===== config.mk =====
export PLATFORM = ihp-sg13g2
export DESIGN_NAME = rvfi_reg_gen
export DESIGN_NICKNAME = d
export VERILOG_FILES = /design/src/rtl/rvfi_reg_gen.sv
export SDC_FILE = /design/constraint.sdc
export NUM_CORES = 2
export LEC_CHECK = 0
export BUFFER_PORTS_ARGS = -buffer_cell sg13g2_buf_4
export CORE_MARGIN = 30
export CORE_UTILIZATION = 35
export CTS_CLUSTER_DIAMETER = 60
export CTS_CLUSTER_SIZE = 5
export DETAILED_ROUTE_END_ITERATION = 10
export PLACE_DENSITY = 0.57
export SYNTH_ARGS = -nofsm -noshare
export SYNTH_HDL_FRONTEND = slang
export SYNTH_SLANG_ARGS = --single-unit

===== constraint.sdc =====
create_clock -name clk -period 7.22 [get_ports clk]
set_input_delay 1.444 -clock clk [delete_from_list [all_inputs] [get_ports clk]]
set_output_delay 1.444 -clock clk [all_outputs]
set_load 0.02 [all_outputs]

===== src/rtl/rvfi_reg_gen.sv =====
// Synthetic RVFI retirement-record source: a stream of ADD instructions whose
// register operands come from a Galois LFSR, backed by a shadow register file
// so every record is architecturally consistent. An optional one-shot fault
// flips bit 0 of the next emitted rs1_rdata so downstream checkers can fire.
//
// Ports:
//   clk, resetn            clock, asynchronous active-low reset
//   start                  pulse; begins a run from IDLE or DONE
//   stall                  suppresses emission this cycle
//   seed_load, seed_value  reload the LFSR (0 is treated as 1)
//   fault_req              corrupt the next emitted record
//   busy, done             registered state flags (RUN / DONE)
//   rvfi_*                 registered single-channel RVFI record
module rvfi_reg_gen #(
    parameter int unsigned     XLEN        = 32,
    parameter int unsigned     NUM_RECORDS = 64,
    parameter logic [31:0]     SEED        = 32'h0000_0001,
    parameter logic [31:0]     TAPS        = 32'h8020_0003,
    parameter logic [XLEN-1:0] RESET_PC    = '0
) (
    input  logic            clk,
    input  logic            resetn,
    input  logic            start,
    input  logic            stall,
    input  logic            seed_load,
    input  logic [31:0]     seed_value,
    input  logic            fault_req,
    output logic            busy,
    output logic            done,
    output logic            rvfi_valid,
    output logic [7:0]      rvfi_order,
    output logic [31:0]     rvfi_insn,
    output logic [4:0]      rvfi_rs1_addr,
    output logic [4:0]      rvfi_rs2_addr,
    output logic [4:0]      rvfi_rd,
    output logic [XLEN-1:0] rvfi_rs1_rdata,
    output logic [XLEN-1:0] rvfi_rs2_rdata,
    output logic [XLEN-1:0] rvfi_post_rd,
    output logic [XLEN-1:0] rvfi_pre_pc,
    output logic [XLEN-1:0] rvfi_post_pc,
    output logic            rvfi_trap
);

    localparam int unsigned CNT_W    = (NUM_RECORDS > 1) ? $clog2(NUM_RECORDS) : 1;
    localparam logic [31:0] SEED_EFF = (SEED == 32'h0) ? 32'h1 : SEED;
    localparam logic [6:0]  OP_ADD   = 7'b0110011;

    typedef enum logic [1:0] {
        ST_IDLE = 2'd0,
        ST_RUN  = 2'd1,
        ST_DONE = 2'd2
    } state_t;

    state_t state, state_next;
    logic   busy_d, done_d;

    logic [31:0]      lfsr;
    logic [XLEN-1:0]  pc;
    logic [7:0]       order_q;
    logic [CNT_W-1:0] rec_cnt;
    logic             fault_pending;
    logic [XLEN-1:0]  xreg [32];

    logic             emit_c;
    logic             last_c;
    logic             restart_c;
    logic             corrupt_c;
    logic [4:0]       rs1_c, rs2_c, rd_c;
    logic [XLEN-1:0]  rs1_val_c, rs2_val_c, sum_c;
    logic [31:0]      lfsr_adv_c;
    logic [31:0]      seed_eff_c;

    assign rvfi_trap = 1'b0;

    // Emission and run-boundary qualifiers
    assign emit_c    = (state == ST_RUN) && !stall;
    assign last_c    = emit_c && (rec_cnt == CNT_W'(NUM_RECORDS - 1));
    assign restart_c = start && (state != ST_RUN);

    // State register; busy/done are registered alongside it
    always_ff @(posedge clk or negedge resetn) begin
        if (!resetn) begin
            state <= ST_IDLE;
            busy  <= 1'b0;
            done  <= 1'b0;
        end else begin
            state <= state_next;
            busy  <= busy_d;
            done  <= done_d;
        end
    end

    // Next-state logic
    always_comb begin
        state_next = state;
        case (state)
            ST_IDLE: if (start)  state_next = ST_RUN;
            ST_RUN:  if (last_c) state_next = ST_DONE;
            ST_DONE: if (start)  state_next = ST_RUN;
            default:             state_next = ST_IDLE;
        endcase
    end

    // Flag values that accompany the next state
    always_comb begin
        busy_d = 1'b0;
        done_d = 1'b0;
        if (state_next == ST_RUN)  busy_d = 1'b1;
        if (state_next == ST_DONE) done_d = 1'b1;
    end

    // Record fields from the current (pre-advance) LFSR value
    always_comb begin
        rs1_c      = lfsr[4:0];
        rs2_c      = lfsr[9:5];
        rd_c       = lfsr[14:10];
        rs1_val_c  = xreg[rs1_c];
        rs2_val_c  = xreg[rs2_c];
        sum_c      = rs1_val_c + rs2_val_c;
        // A fault requested on the emitting edge itself is consumed immediately
        corrupt_c  = fault_pending || fault_req;
        lfsr_adv_c = (lfsr >> 1) ^ (lfsr[0] ? TAPS : 32'h0);
        seed_eff_c = (seed_value == 32'h0) ? 32'h1 : seed_value;
    end

    // Generator state and shadow register file
    always_ff @(posedge clk or negedge resetn) begin
        if (!resetn) begin
            lfsr          <= SEED_EFF;
            pc            <= RESET_PC;
            order_q       <= 8'd0;
            rec_cnt       <= '0;
            fault_pending <= 1'b0;
            for (int i = 0; i < 32; i++) begin
                xreg[i] <= XLEN'(i);
            end
        end else begin
            if (seed_load) begin
                lfsr <= seed_eff_c;
            end else if (emit_c) begin
                lfsr <= lfsr_adv_c;
            end

            if (restart_c) begin
                pc      <= RESET_PC;
                order_q <= 8'd0;
                rec_cnt <= '0;
            end else if (emit_c) begin
                pc      <= pc + XLEN'(4);
                order_q <= order_q + 8'd1;
                rec_cnt <= rec_cnt + CNT_W'(1);
            end

            if (emit_c) begin
                fault_pending <= 1'b0;
            end else if (fault_req) begin
                fault_pending <= 1'b1;
            end

            // x0 is hardwired; post-write visibility starts next record
            if (emit_c && (rd_c != 5'd0)) begin
                xreg[rd_c] <= sum_c;
            end
        end
    end

    // Registered RVFI record; data holds between emissions
    always_ff @(posedge clk or negedge resetn) begin
        if (!resetn) begin
            rvfi_valid     <= 1'b0;
            rvfi_order     <= 8'd0;
            rvfi_insn      <= 32'd0;
            rvfi_rs1_addr  <= 5'd0;
            rvfi_rs2_addr  <= 5'd0;
            rvfi_rd        <= 5'd0;
            rvfi_rs1_rdata <= '0;
            rvfi_rs2_rdata <= '0;
            rvfi_post_rd   <= '0;
            rvfi_pre_pc    <= '0;
            rvfi_post_pc   <= '0;
        end else begin
            rvfi_valid <= emit_c;
            if (emit_c) begin
                rvfi_order     <= order_q;
                rvfi_insn      <= {7'b0, rs2_c, rs1_c, 3'b000, rd_c, OP_ADD};
                rvfi_rs1_addr  <= rs1_c;
                rvfi_rs2_addr  <= rs2_c;
                rvfi_rd        <= rd_c;
                rvfi_rs1_rdata <= rs1_val_c ^ XLEN'(corrupt_c);
                rvfi_rs2_rdata <= rs2_val_c;
                rvfi_post_rd   <= (rd_c == 5'd0) ? '0 : sum_c;
                rvfi_pre_pc    <= pc;
                rvfi_post_pc   <= pc + XLEN'(4);
            end
        end
    end

endmodule


## After elaboration in Yosys (flattened, before gate mapping)

Index checks and enable logic that the tools add are counted.

- Add/sub/neg operators: 4
- Order comparisons: 4
- Equal/unequal tests: 6
- Mux-type cells: 27
- Bitwise gates (word level): 5
- Reductions and logical operators: 15

Operators by type and width:

| cell | number |
|---|---|
| $bwmux 1024 | 1 |
| $mux 32 | 12 |
| $bmux 32 s5 | 2 |
| $demux 32 s5 | 1 |
| $add 32x3->32 const B | 1 |
| $add 32x32->32 | 1 |
| $logic_not 32->1 | 1 |
| $xor 31x32->32 | 1 |
| $xor 32x1->32 | 1 |
| $ge 6x6->1 const B | 3 |
| $not 5->6 | 3 |
| $mux 8 | 2 |
| $mux 6 | 2 |
| $add 8x1->8 const B | 1 |
| $add 6x1->6 const B | 1 |
| $eq 6x6->1 const B | 1 |
| $lt 6x1->1 const B | 1 |
| $reduce_bool 2->1 | 3 |
| $logic_and 1x1->1 | 5 |
| $logic_not 5->1 | 1 |
| $reduce_bool 5->1 | 1 |
| $eq 2x1->1 const B | 2 |
| $eq 2x2->1 const B | 2 |
| $mux 1 | 4 |
| 7 further kinds | 8 |

- Flip-flop bits (word level): 1310
- Input bits: 38
- Output and inout port bits: 219
- Word-level logic and storage cells: 112

## Logic depth before layout (Yosys ltp)

- Depth in word-level cells: 7
- Mapped depth: 24
- Gate-level depth less buffers: 14

## Least setup slack after synthesis

No wires, ideal clock.

- Path kind: input port to flip-flop
- Start point: input stall
- End point: register rvfi_rs1_rdata[8]
- Setup time: 122 ps
- Arrival: 2679 ps
- Data required time: 7098 ps
- Setup slack: 4418 ps
- Stages on the path: 8
- Buffers on the path: 5
- Path through: or2_1 > buf_1 > inv_1 > buf_1 > buf_1 > buf_1 > buf_1 > mux2_1

- Cells in the longest elaborated chain, start to end: 2

RTL lines:

| what | RTL line | RTL |
|---|---|---|
| from (decl) | 24 | `input logic stall,` |
| $logic_not 1->1 | 76 | `assign emit_c = (state == ST_RUN) && !stall;` |
| $logic_and 1x1->1 | 76 |  |
| to (signal assigned) | 189 | `rvfi_rs1_rdata <= rs1_val_c ^ XLEN'(corrupt_c);` |
| to (decl) | 36 | `output logic [XLEN-1:0] rvfi_rs1_rdata,` |

No other way between the ends.
A chain may end at the register's enable or synchronous reset.

## Worst setup path in the final report

- Start point: register lfsr[0]
- End point: register xreg[311] (netlist bit)

- Cells in the longest elaborated chain, start to end: 6

RTL lines:

| what | RTL line | RTL |
|---|---|---|
| from (decl) | 57 | `logic [31:0] lfsr;` |
| from (signal assigned) | 141 | `lfsr <= lfsr_adv_c;` |
| $not 5->6 (not written as such) | 117 | `rs1_val_c = xreg[rs1_c];` |
| $bmux 32 s5 | 117 |  |
| $mux 32 (not written as such) (2 in a row) | 117 |  |
| $add 32x32->32 | 119 | `sum_c = rs1_val_c + rs2_val_c;` |
| $bwmux 1024 | 162 | `xreg[rd_c] <= sum_c;` |
| to (signal, indexed assignment) | 135 | `xreg[i] <= XLEN'(i);` |
| to (signal, indexed assignment) | 162 |  |
| to (decl) | 62 | `logic [XLEN-1:0] xreg [32];` |

No other way between the ends. The select of a mux whose other input is x is not followed.

==> results.md <==
Place:
- Including well taps, the total number of placed cells is 7,756.
- Once detailed placement completed, the half-perimeter wirelength came to 288,300 um.
- The number of buffer cells added on primary ports is 238.
- The final weighted congestion in routability-driven placement is 0.5060.

Floorplanning:
- The die footprint is 0.4609 mm^2.
- For this configuration, the core starts out at a cell density of 35.20%.
- The overall die height is 678.9 um.
- For this floorplan the total number of well-tap instances is 0.
- The number of placement rows is 163.
- The die is 678.9 um wide.
- The number of top-level design ports is 257.
- The core region is 0.3809 mm^2.

Clock tree:
- Clock tree synthesis found a total of 1,252 sinks.
- The clock-pin slew of the registers on the worst-case setup and hold paths is 0.02 ns.
- The count of hold buffers inserted by post-cts repair is 0.
- The root cell of the clock tree is sg13g2_buf_16.
- The H-tree was split into 6 levels.
- TritonCTS created 339 clock buffers.
- The clock insertion delay at the later pin of the skew report is 0.46 ns.
- The clock tree from TritonCTS is done.
- The post-cts sizing count is 0.
- In this run the deepest clock path goes through 4 buffers.
- The number of post-CTS setup repair buffers is 0.

Route:
- After detailed routing, the wire length on Metal2 is 180,600 um.
- The mean number of vias per cell is 7.615.
- After the first detailed-routing iteration, the DRC count stood at 4,501.
- The count of nets left with antenna violations once routing finished came out at 0.
- The number of optimization iterations in the first detailed-route pass is 7.
- Dividing the detail-routed wire length by the instance count gives 45.40 um.
- Detailed routing inserted a total of 61,870 vias.
- After detailed routing, the Metal3 layer carries 168,700 um of wire.
- The routed wire length is 368,800 um.
- After detailed routing, the Metal4 layer carries 19,110 um of wire.
- The number of DRC violations after detailed routing is 0.

Power:
- For this design the static power due to leakage is 15.44 uW.
- The worst voltage drop across the vdd grid is 7.405 mV.
- Power spread over the standard cell area amounts to 233.5 mW/mm^2.

Timing:
- Measured against its own limit, the worst slew margin works out to 48.50%.
- The number of max-fanout violations in the final report is 2.
- The worst-case clock skew is 0.02680 ns.
- The worst path needs 5.912 ns of the cycle, external delays included.
- Based on the critical path, the design can be clocked at up to 169.2 MHz.
- Setup total negative slack on the finished layout was measured at 0 ns.
- For the pin with the worst max-slew slack, the measured transition is 1.291 ns.
- After layout, the worst path uses 81.88% of the clock period.
- Setup repair after global routing left no endpoint under its margin.
- The count of final hold-check violations is 0.
- The final setup violation count is 0.
- The max-slew violation count is 0.

Cells and area:
- Summing all multi-input logic gate instances after layout gives 0.06101 mm^2.
- Fill cells in the final layout number 22,720.
- The count of nets after finishing is 8,135.
- The finished layout holds 8,125 standard cells, fillers aside.
- The area taken by flip-flops and latches is 0.06133 mm^2.
- From synthesis to final layout, the design area changed by 12.92%.
- In the final layout, the share of cells above drive strength 1 is 7.903%.

Global routing:
- Global routing used 9.887% of the available tracks across all layers.
- After global routing the overflow that remains totals 0.
- Entering global routing, the biggest net connects 17 pins.
- The global-route wire length before repair is 520,700 um.
- The via count of the first global-routing pass is 60,750.
- The number of antenna violations at the first check in global routing is 4.

Synthesis:
- Synthesis handed over a netlist of 7,228 instances.
- The leading register cell type out of synthesis is sg13g2_dfrbpq_1.
- The fraction of the yosys area taken by sequential cells is 45.75%.
- Ranked by total cell area, the synthesized netlist is headed by sg13g2_dfrbpq_1, sg13g2_mux4_1, sg13g2_o21ai_1, sg13g2_nand2_1, sg13g2_mux2_1.
- The number of library cell types mapped by synthesis is 43.
- sg13g2_dfrbpq_1 takes more of the synthesized area than any other cell.
- The synthesized design contains 1,252 register bits.
- The count of warnings emitted by yosys is 1.
- The share of the synthesized area in the top cell type is 45.75%.
- The cell with the most instances after synthesis is sg13g2_dfrbpq_1.
- The commonest cells after synthesis are sg13g2_dfrbpq_1, sg13g2_o21ai_1, sg13g2_nand2_1, sg13g2_buf_1, sg13g2_mux4_1.
- Dividing the synthesized area by the synthesized cell count gives 18.55 um^2.
- The cell area that synthesis handed to floorplanning was 0.1341 mm^2.

Setup path:
- At the worst endpoint, the arrival time is 6.22 ns.
- The critical path is of the reg2reg type.
- The most frequent cell on the critical path is sg13g2_buf_1.
- STA puts the critical path data required time at 7.53 ns.
- The largest individual stage delay along the critical path comes from the cell sg13g2_a221oi_1.
- The critical path buffer and inverter count is 7.
- The cell family contributing the most delay on the critical path is compound AO/OA/AOI/OAI gates.
- STA classifies the critical path endpoint as a register.
- The signal on the critical path passes through buf_1, buf_1, buf_1, mux4_1, nor2_1, a21oi_1, nand4_1, a221oi_1, a221oi_1, a221oi_1, o21ai_1, a21oi_1, o21ai_1, o21ai_1, buf_1, buf_1, buf_1, buf_1, nand4_1, nand3b_1.
- The worst setup path is launched from a register.
- The critical-path maximum fanout is 9.
- The delay contributed by the slowest stage of the critical path is 0.70 ns.

Status:
- The checks that failed: fanout limit.
- The flow ran to the end, but the final reports show violations.

Worst hold path:
- The classification of the worst-slack hold path is reg2reg.

Flow run:
- The count of max-cap constraint violations is 0.
worst min-delay path: cells and delay by family (launching register included):
kind	cells	cell delay, ns
AO/OA/AOI/OAI	1	0.04
flip-flops	1	0.17
AND/OR/NAND/NOR	1	0.03
power breakdown:
group / total, uW / switching [uW] / internal (uW)
logic: 11100 / 6870 / 4280
clock network: 9810 / 2810 / 6980
registers: 14400 / 1390 / 13000
total: 35400 / 11100 / 24300
state kept, by name (all words and copies together), names as in the netlist:
name,count
rvfi_rs2_rdata,32
done,1
rvfi_pre_pc,30
rvfi_post_pc,30
rvfi_rd,4
rvfi_insn,3
rec_cnt,6
rvfi_post_rd,32
lfsr,32
state,1
xreg,992
order_q,8
pc,30
rvfi_rs2_addr,5
rvfi_order,8
fault_pending,1
rvfi_rs1_addr,4
rvfi_rs1_rdata,32
rvfi_valid,1
kinds of logic after synthesis:
group	after synthesis	synth area share (%)
DFF	1252	45.75
xor gates and xnor gates	120	1.299
and+or+nand+nor	2434	15.29
muxes	804	17.53
AOI/OAI and AO/OA	1551	11.38
buffers and inverters	1066	8.745
other	1	0.005413
cell usage in the layout, fill, tap and decap left out, types with 4 or more instances in the layout:
cell type and n:
sg13g2_or4_1 61, sg13g2_mux4_1 447, sg13g2_xnor2_1 70, sg13g2_nor2_1 333, sg13g2_nand4_1 127, sg13g2_dfrbpq_1 1252, sg13g2_nor2_2 9, sg13g2_a21o_1 70
sg13g2_buf_8 4, sg13g2_a22oi_1 58, sg13g2_nor3_1 227, sg13g2_or3_1 8, sg13g2_o21ai_1 1115, sg13g2_mux2_1 357, sg13g2_nor2b_1 39, sg13g2_and3_1 7
sg13g2_nor4_1 18, sg13g2_xor2_1 50, sg13g2_nor4_2 4, sg13g2_nand2b_1 81, sg13g2_buf_4 239, sg13g2_nand2_1 1060, sg13g2_or2_1 61, sg13g2_buf_1 1235
sg13g2_a21oi_2 6, sg13g2_a221oi_1 146, sg13g2_nand3b_1 37, sg13g2_buf_2 10, sg13g2_a21oi_1 156, sg13g2_inv_1 97, sg13g2_tielo 18, sg13g2_inv_2 12
sg13g2_nand3_1 271, sg13g2_and2_1 72, sg13g2_and4_1 9, sg13g2_buf_16 345
area by class of cell:
class                           count  share of cell area (%)
Sequential cell                  1252                   40.51
Multi-Input combinational cell   4909                   40.30
Clock buffer                      349                   10.40
Timing Repair Buffer             1484                   8.271
Inverter                           93                  0.3559
Tie cell                           18                 0.08628
Clock inverter                     19                 0.07670
Antenna cell                        1                0.003595
layer usage:
metal / up-vias / part of all wire [%] / GRT usage (%)
Metal1: 29010 / - / -
Metal4: 43 / 5.2 / 0.3795
Metal5: - / 0.10 / 0
Metal3: 2361 / 46 / 16.48
Metal2: 30460 / 49 / 23.31
final timing paths:
path | startpoint | endpoint | slack (ns) | depth (start not counted)
max | lfsr[0] | xreg[311] | 1.31 | 20
min | xreg[98] | xreg[98] | 0.28 | 2
max reg2reg | lfsr[0] | xreg[311] | 1.31 | 20
min reg2reg | xreg[98] | xreg[98] | 0.28 | 2
max in group asynchronous | resetn | xreg[725] | 4.05 | 9
min in group asynchronous | resetn | rvfi_post_rd[12] | 1.27 | 1
stage by stage:
step | worst slack, ns | hold slack [ns] | area (um^2) | util, % | total power, uW
after detailed placement | 1.455 | 0.2755 | 135500 | 35.58 | 25390
after global placement | 1.473 | 0.2733 | 135500 | 35.58 | 25170
after floorplan | 4.418 | 0.2596 | 134200 | - | 22260
after CTS | 1.413 | 0.2822 | 151400 | 39.74 | 35150
final | 1.308 | 0.2792 | 151400 | 39.75 | 35350
after global routing | 0.9662 | 0.2946 | 151400 | 39.74 | 36700
(Power assumes the default switching activity.)
